**src/rtl/uart_alu_sequencer.sv**
```systemverilog
// Frames three UART RX bytes (A, B, opcode) into the ALU and launches the result on UART TX.
// A partial frame that stalls past TIMEOUT_CLKS is dropped, and bytes that arrive while busy are flagged.
module uart_alu_sequencer #(
    parameter int unsigned NB_DATA      = 8,
    parameter int unsigned NB_OP        = 6,
    parameter int unsigned TIMEOUT_CLKS = 1000000
) (
    input  logic               i_clock,
    input  logic               i_reset,
    input  logic               i_rx_done_tick,
    input  logic [NB_DATA-1:0] i_rx_data,
    input  logic [NB_DATA-1:0] i_alu_result,
    input  logic               i_tx_done_tick,
    output logic [NB_DATA-1:0] o_data_a,
    output logic [NB_DATA-1:0] o_data_b,
    output logic [NB_OP-1:0]   o_op,
    output logic               o_tx_start,
    output logic [NB_DATA-1:0] o_tx_data,
    output logic               o_busy,
    output logic               o_error
);

    localparam int unsigned CNT_W = (TIMEOUT_CLKS > 1) ? $clog2(TIMEOUT_CLKS) : 1;

    localparam logic [2:0] ST_IDLE    = 3'd0;
    localparam logic [2:0] ST_WAIT_B  = 3'd1;
    localparam logic [2:0] ST_WAIT_OP = 3'd2;
    localparam logic [2:0] ST_EXEC    = 3'd3;
    localparam logic [2:0] ST_WAIT_TX = 3'd4;

    logic [2:0]         state_q,   state_d;
    logic [NB_DATA-1:0] data_a_q,  data_a_d;
    logic [NB_DATA-1:0] data_b_q,  data_b_d;
    logic [NB_OP-1:0]   op_q,      op_d;
    logic [NB_DATA-1:0] tx_data_q, tx_data_d;
    logic               tx_start_q, tx_start_d;
    logic               error_q,   error_d;
    logic               settle_q,  settle_d;
    logic [CNT_W-1:0]   cnt_q,     cnt_d;
    logic               timeout_hit;

    assign timeout_hit = (cnt_q == CNT_W'(TIMEOUT_CLKS - 1));

    // State and output registers
    always_ff @(posedge i_clock or negedge i_reset) begin
        if (!i_reset) begin
            state_q    <= ST_IDLE;
            data_a_q   <= '0;
            data_b_q   <= '0;
            op_q       <= '0;
            tx_data_q  <= '0;
            tx_start_q <= 1'b0;
            error_q    <= 1'b0;
            settle_q   <= 1'b0;
            cnt_q      <= '0;
        end else begin
            state_q    <= state_d;
            data_a_q   <= data_a_d;
            data_b_q   <= data_b_d;
            op_q       <= op_d;
            tx_data_q  <= tx_data_d;
            tx_start_q <= tx_start_d;
            error_q    <= error_d;
            settle_q   <= settle_d;
            cnt_q      <= cnt_d;
        end
    end

    // Next-state and next-output logic
    always_comb begin
        state_d    = state_q;
        data_a_d   = data_a_q;
        data_b_d   = data_b_q;
        op_d       = op_q;
        tx_data_d  = tx_data_q;
        tx_start_d = 1'b0;
        error_d    = 1'b0;
        settle_d   = 1'b0;
        cnt_d      = '0;

        case (state_q)
            ST_IDLE: begin
                if (i_rx_done_tick) begin
                    data_a_d = i_rx_data;
                    state_d  = ST_WAIT_B;
                end
            end
            ST_WAIT_B: begin
                if (i_rx_done_tick) begin
                    data_b_d = i_rx_data;
                    state_d  = ST_WAIT_OP;
                end else if (timeout_hit) begin
                    error_d = 1'b1;
                    state_d = ST_IDLE;
                end else begin
                    cnt_d = CNT_W'(cnt_q + 1'b1);
                end
            end
            ST_WAIT_OP: begin
                if (i_rx_done_tick) begin
                    op_d    = i_rx_data[NB_OP-1:0];
                    state_d = ST_EXEC;
                end else if (timeout_hit) begin
                    error_d = 1'b1;
                    state_d = ST_IDLE;
                end else begin
                    cnt_d = CNT_W'(cnt_q + 1'b1);
                end
            end
            ST_EXEC: begin
                // First clock lets the ALU settle on the new opcode; the second captures its result.
                if (!settle_q) begin
                    settle_d = 1'b1;
                end else begin
                    tx_data_d  = i_alu_result;
                    tx_start_d = 1'b1;
                    state_d    = ST_WAIT_TX;
                end
                if (i_rx_done_tick) begin
                    error_d = 1'b1;
                end
            end
            ST_WAIT_TX: begin
                if (i_tx_done_tick) begin
                    state_d = ST_IDLE;
                end
                if (i_rx_done_tick) begin
                    error_d = 1'b1;
                end
            end
            default: begin
                state_d = ST_IDLE;
            end
        endcase
    end

    assign o_data_a   = data_a_q;
    assign o_data_b   = data_b_q;
    assign o_op       = op_q;
    assign o_tx_data  = tx_data_q;
    assign o_tx_start = tx_start_q;
    assign o_error    = error_q;
    assign o_busy     = (state_q != ST_IDLE);

endmodule
```
**config.mk**
```make
export PLATFORM = asap7
export DESIGN_NAME = uart_alu_sequencer
export DESIGN_NICKNAME = d
export VERILOG_FILES = /design/src/rtl/uart_alu_sequencer.sv
export SDC_FILE = /design/constraint.sdc
export NUM_CORES = 1
export LEC_CHECK = 0
export BUFFER_PORTS_ARGS = -buffer_cell BUFx2_ASAP7_75t_R
export CAP_MARGIN = 0
export CORE_MARGIN = 1
export CORE_UTILIZATION = 50
export CORNER = TC
export CTS_CLUSTER_DIAMETER = 20
export DETAILED_ROUTE_END_ITERATION = 7
export PLACE_DENSITY = 0.74
export SKIP_CTS_REPAIR_TIMING = 1
export SLEW_MARGIN = 20
export SYNTH_ARGS = -nofsm -noshare
export SYNTH_HDL_FRONTEND = slang
export SYNTH_SLANG_ARGS = --single-unit
```
**constraint.sdc**
```tcl
# times in ps, capacitances in fF
create_clock -name i_clock -period 340 [get_ports i_clock]
set_input_delay 85 -clock i_clock [delete_from_list [all_inputs] [get_ports i_clock]]
set_output_delay 85 -clock i_clock [all_outputs]
set_load 5 [all_outputs]
```
==> results of run 1 <==
## flip-flops by register name, summed over array words and instances (netlist names), 3 cells and up
register   count
cnt_q         20
state_q        3
o_data_b       8
o_tx_data      8
o_data_a       8
o_op           6
## final timing paths
kind	end	slack, ps	cells past startpoint
setup / recovery	cnt_q[17]$_DFF_PN0_	22	5
hold / removal	o_tx_data[6]$_DFFE_PN0P_	35	2
setup reg to reg	cnt_q[17]$_DFF_PN0_	22	5
hold reg to reg	settle_q$_DFF_PN0_	67	1
max in group asynchronous	cnt_q[7]$_DFF_PN0_	218	2
min in group asynchronous	o_data_a[7]$_DFFE_PN0P_	36	1
## layer usage
| layer | wire (µm) | track usage (%) | vias up |
|---|---|---|---|
| M4 | 72 | 2.88 | 23 |
| M6 | 0 | 0 | 0 |
| M2 | 226 | 16.1 | 1324 |
| M5 | 16 | 2.14 | 0 |
| M1 | - | - | 985 |
| M3 | 312 | 14.3 | 144 |
| M7 | 0 | 0 | - |
## power by group through the flow
stage / sequential, mW / combinational, mW / clock [mW]
CTS: 0.288 / 0.379 / 0.0913
global route: 0.292 / 0.394 / 0.0971
detailed placement: 0.294 / 0.378 / 0
floorplan: 0.286 / 0.302 / 0
finish: 0.287 / 0.377 / 0.0898
global placement: 0.292 / 0.375 / 0
## logic make-up (layout without fill, tap and decap cells)
family	Yosys count	count (layout)	synth area share, %
xor+xnor	5	5	2.14
simple gates	100	100	24.1
flops	56	56	56.5
buf+inv	56	113	7.41
other cells	1	56	0.116
compound gates	38	38	9.67
## worst register-to-register path: stages, from the launching register on
cell         delay (ps)
DFFASRHQNx1          77
OR5x1                60
OR2x2                34
OR4x1                45
AND4x2               47
OA211x2              53
## through the flow
stage	utilization [%]	hold slack, ps	std cells	total power, mW
4_1_cts	63.8	34.6	430	0.758
3_5_place_dp	62.8	68.8	422	0.671
5_1_grt	63.8	32.8	430	0.782
3_3_place_gp	62.8	67.8	422	0.668
2_1_floorplan	-	63.8	311	0.588
6_report	63.8	34.7	430	0.754
## layout by cell type, fill, tap and decap left out
cell type,instances
DFFASRHQNx1,56
AND4x2,1
AND2x2,14
AOI21x1,1
INVx3,1
OA21x2,3
NAND2x1,12
OA211x2,2
AO21x1,27
NOR2x1,21
BUFx6f,1
OR3x1,10
AND4x1,2
BUFx2,57
OAI21x1,4
XOR2x2,3
OR5x1,4
TIEHIx1,56
AND3x1,19
AO221x1,1
INVx1,47
BUFx10,1
OR2x2,7
INVx4,1
XNOR2x2,2
BUFx3,5
OR4x1,10
## final cells by class
class / count / area, µm²
clock buffer: 6 / 0.569
multi-input combinational: 143 / 13.5
clock inverter: 2 / 0.160
inverter: 47 / 2.06
fill: 415 / 26.2
sequential: 56 / 21.2
tap: 62 / 1.81
tie: 56 / 2.45
timing repair buffer: 58 / 4.37
## Yosys cell counts (all sizes together), types with 3 or more instances
cell type and instances:
OAI21 4, OA21 3, OR4 10, AO21 27, AND3 19, NOR2 21
INV 47, OR3 10, BUF 9, OR5 4, AND2 14, AND4 3
XOR2 3, OR2 7, DFFASRHQN 56, NAND2 12
==> summary.md, run 1 <==
| Metric | Value |
|---|---|
| Synth Flop Type | `DFFASRHQNx1` |
| Top area cells in the synthesized netlist | `DFFASRHQNx1, AO21x1, INVx1` |
| Final WS setup | `~22 ps` |
| Sequential share of power | `between 30% and 40%` |
| Sum of buffers and inverters on the critical path | `0` |
| Endpoints failing hold | `0` |
| HPWL after DPL | `approximately 480 µm` |
| CTS tree | `done` |
| Fmax | `between 3000 and 4000 MHz` |
| Largest area contributor in the netlist | `DFFASRHQNx1` |
| Grt ovf | `0` |
| Vias per cell | `~5.8` |
| Number of synthesized register bits | `56` |
| Final Net Count | `387` |
| Root buffer cell | `BUFx2` |
| Power per cell area | `around 16000 mW/mm²` |
| Logic pwr share | `between 50% and 60%` |
| DRC Markers | `0` |
| CTS clk-pin slew, worst paths | `roughly 50 ps` |
| Max Clock Skew | `between 7 and 8 ps` |
| Crit end category | `register` |
| Setup WS pre-CTS | `31.8 ps` |
| Largest net degree at the start of global routing | `30` |
| Synth Instances | `256` |
| Gr usage total | `~7.2%` |
| Area grow syn2layout | `22.9%` |
| Worst vdd ir | `between 5 and 6 mV` |
| TritonRoute pass-1 iters | `2` |
| Outcome | `finished, final reports clean` |
| Leakage Power | `about 28 nW` |
| Port buffer count | `52` |
| Ys async rst share | `100%` |
| Max-Slew Margin vs Limit | `about 60%` |
| Slowest stage delay, CP | `77 ps` |
| ANT cells | `0` |
| Final wirelength | `628 µm` |
| FF-to-FF Start | `cnt_q[3]$_DFF_PN0_` |
| Critical Path RT | `395 ps` |
| Crit share post-route | `~94%` |
| CP Launch Point | `cnt_q[3]$_DFF_PN0_` |
| Post-synth top area share | `a little under three fifths` |
| Avg Inst Size Synth | `~0.15 µm²` |
| Routed WL per cell | `roughly 1.5 µm` |
| Crit path launch type | `register` |
| # H-tree levels | `2` |
| Minimum clock period | `between 300 and 400 ps` |
| # setup viols final | `0` |
| # rows | `31` |
| Worst setup path category | `register to register` |
| Crit path cell chain | `OR5x1, OR2x2, OR4x1, AND4x2, OA211x2` |
| Sw frac | `a little over two fifths` |
| Cell area after synthesis | `about 38 µm²` |
| CORE AREA | `72.3 µm²` |
| Layout cell share with drive strength beyond 1 | `between 20% and 30%` |
| Sink Count | `56` |
| Max-cap violations | `0` |
| Clock power frac | `11.9%` |
| Worst skew pair latency | `~60 ps` |
| CP top delay family | `simple AND/OR/NAND/NOR gates` |
| Initial Utilization | `51.9%` |
| Number of buffers created by CTS | `5` |
| Arr. time, crit path | `373 ps` |
| First-pass GRT wire length | `1050 µm` |
| Synth cell types | `23` |
| Die Wd | `between 10 and 15 µm` |
| Power Internal | `about 0.43 mW` |
| Routability cong. | `0.511` |
| CP max-delay cell | `DFFASRHQNx1` |
| Post-route cell area | `about 46 µm²` |
| DRT antenna net count | `0` |
| Vias in the first global route | `approximately 2400` |
| Setup TNS | `0 ps` |
| Max Buffers Root-to-Sink | `2` |
| Placed cell areas | `approximately 45 µm²` |
| Worst-margin pin slew | `roughly 130 ps` |
| Die ar. | `114 µm²` |
| Die height | `approximately 11 µm` |
| Setup repair after global routing missed its margin | `no` |
| Slew Viols, Final | `0` |
| Initial DRC Count | `43` |
| Num ports | `between 50 and 60` |
| HP Class | `input port to register` |
| P_sw | `roughly 0.32 mW` |
| Yosys warnings | `1` |
| Largest fanout on the critical path | `20` |
| Routed vias | `about 2500` |
| Hold Crit Start | `i_alu_result[6]` |
| Sequential share of the synthesized area | `56.5%` |
(Power assumes the default switching activity.)
==> inputs of run 2 (changes only) <==
CORE_UTILIZATION = 55   (was 50)
PLACE_DENSITY = 0.8   (was 0.74)
clock period = 300 ps   (was 340 ps; I/O delays follow)
==> summary.md, run 2 (synthesis results as in run 1) <==
| Metric | Value |
|---|---|
| Vias in the first global route | `2501` |
| Crit end category | `output port` |
| FF-to-FF Start | `cnt_q[3]$_DFF_PN0_` |
| Final WS setup | `~1.2 ps` |
| Die Wd | `between 10 and 15 µm` |
| Setup repair after global routing missed its margin | `yes` |
| Placed insts | `around 430` |
| Crit path launch type | `register` |
| Util after Layout | `70.7%` |
| Setup TNS | `0 ps` |
| Worst vdd ir | `5.13 mV` |
| Port buffer count | `52` |
| Endpoints failing hold | `0` |
| # setup viols final | `0` |
| Minimum clock period | `299 ps` |
| Outcome | `finished, final reports clean` |
| ANT cells | `0` |
| TritonRoute pass-1 iters | `3` |
| Layout cell share with drive strength beyond 1 | `~29%` |
| Root buffer cell | `BUFx2` |
| Number of flip-flops in the largest register | `20` |
| Die height | `roughly 10 µm` |
| Final Net Count | `between 300 and 400` |
| CP endpoint | `o_busy` |
| Initial DRC Count | `70` |
| Max Clock Skew | `between 6 and 7 ps` |
| Area grow syn2layout | `25.2%` |
| CP Launch Point | `state_q[1]$_DFFE_PN0P_` |
| Total power draw | `around 0.9 mW` |
| HP Class | `input port to register` |
| CTS tree | `done` |
| Most frequent cells in the layout | `BUFx2, DFFASRHQNx1, TIEHIx1` |
| Grt ovf | `0` |
| Setup WS pre-CTS | `~17 ps` |
| Slew Viols, Final | `0` |
| Most common cell after layout, fill and taps aside | `BUFx2` |
| Max Buffers Root-to-Sink | `2` |
| Arr. time, crit path | `between 200 and 250 ps` |
| Layout Cells excl Fill | `438` |
| Largest net degree at the start of global routing | `57` |
| Placed cell areas | `between 40 and 50 µm²` |
| Die ar. | `105 µm²` |
| Gr usage total | `about 7.7%` |
| Worst-margin pin slew | `about 99 ps` |
| Max-Slew Margin vs Limit | `69.1%` |
| Initial Utilization | `56.5%` |
| Worst setup path category | `register to output port` |
| GR Layer Usage M2 | `17.8%` |
| Largest fanout on the critical path | `7` |
| Routed WL per cell | `1.49 µm` |
| R2r endpoint | `cnt_q[15]$_DFF_PN0_` |
| DRC Markers | `0` |
| Sink Count | `56` |
| CORE AREA | `~66 µm²` |
| Vias per cell | `just under 6` |
| R2R depth | `5` |
| CTS clk-pin slew, worst paths | `50 ps` |
| Largest reg by FF count | `cnt_q` |
| Post-route cell area | `47.0 µm²` |
| Most Crowded Layer GR | `M2` |
| Number of buffers created by CTS | `5` |
| HPWL after DPL | `between 400 and 500 µm` |
| GRT M4 Usage | `under 10%` |
| Num ports | `53` |
| Critical Path RT | `roughly 230 ps` |
| Crit share post-route | `99.6%` |
| Routed vias | `around 2600` |
| Fmax | `about 3300 MHz` |
| Leakage Power | `30.3 nW` |
| First-pass GRT wire length | `about 1100 µm` |
| Power per cell area | `between 15000 and 20000 mW/mm²` |
| Worst skew pair latency | `between 50 and 60 ps` |
| DRT antenna net count | `0` |
| R2R Setup Slk | `approximately 10 ps` |
| Routability cong. | `around 0.51` |
| Final wirelength | `approximately 650 µm` |
| # rows | `30` |
| WHS | `27.7 ps` |
| # H-tree levels | `2` |
| Max-cap violations | `0` |
| M3 GRT Util | `between 10% and 20%` |
## run 2: worst max-delay path: stages (launching register included)
cell         delay, ps
DFFASRHQNx1         70
BUFx3               28
AND3x1              30
INVx1               12
BUFx3               24
## run 2: where the power goes
part / internal [mW] / switching [mW]
registers: 0.278 / 0.0440
clock network: 0.0358 / 0.0664
logic: 0.193 / 0.259
total: 0.506 / 0.370
## run 2: metal layers
metal  part of all wire, %  up-vias  routed length, µm
M7                       0        -                  0
M6                       0        0                  0
M5                     4.1        0                 27
M4                     7.5       29                 49
M3                      50      164                327
M2                      38     1385                250
M1                       -     1005                  -
## run 2: layout make-up
cell class / count / area (µm²)
Fill cell: 372 / 19.5
Timing Repair Buffer: 68 / 5.32
Tap cell: 60 / 1.75
Clock inverter: 1 / 0.0729
Multi-Input combinational cell: 143 / 13.5
Clock buffer: 7 / 0.642
Sequential cell: 56 / 21.2
Tie cell: 56 / 2.45
Inverter: 47 / 2.06
## run 2: worst min-delay path by stage
stage,start,endpoint,slack [ps],depth (start not counted)
global route,i_reset,o_data_a[5]$_DFFE_PN0P_,22,2
floorplan,i_reset,cnt_q[0]$_DFF_PN0_,54,0
detailed placement,settle_q$_DFF_PN0_,settle_q$_DFF_PN0_,68,1
CTS,i_alu_result[5],o_tx_data[5]$_DFFE_PN0P_,27,2
finish,i_rx_data[2],o_op[2]$_DFFE_PN0P_,28,2
global placement,settle_q$_DFF_PN0_,settle_q$_DFF_PN0_,68,1
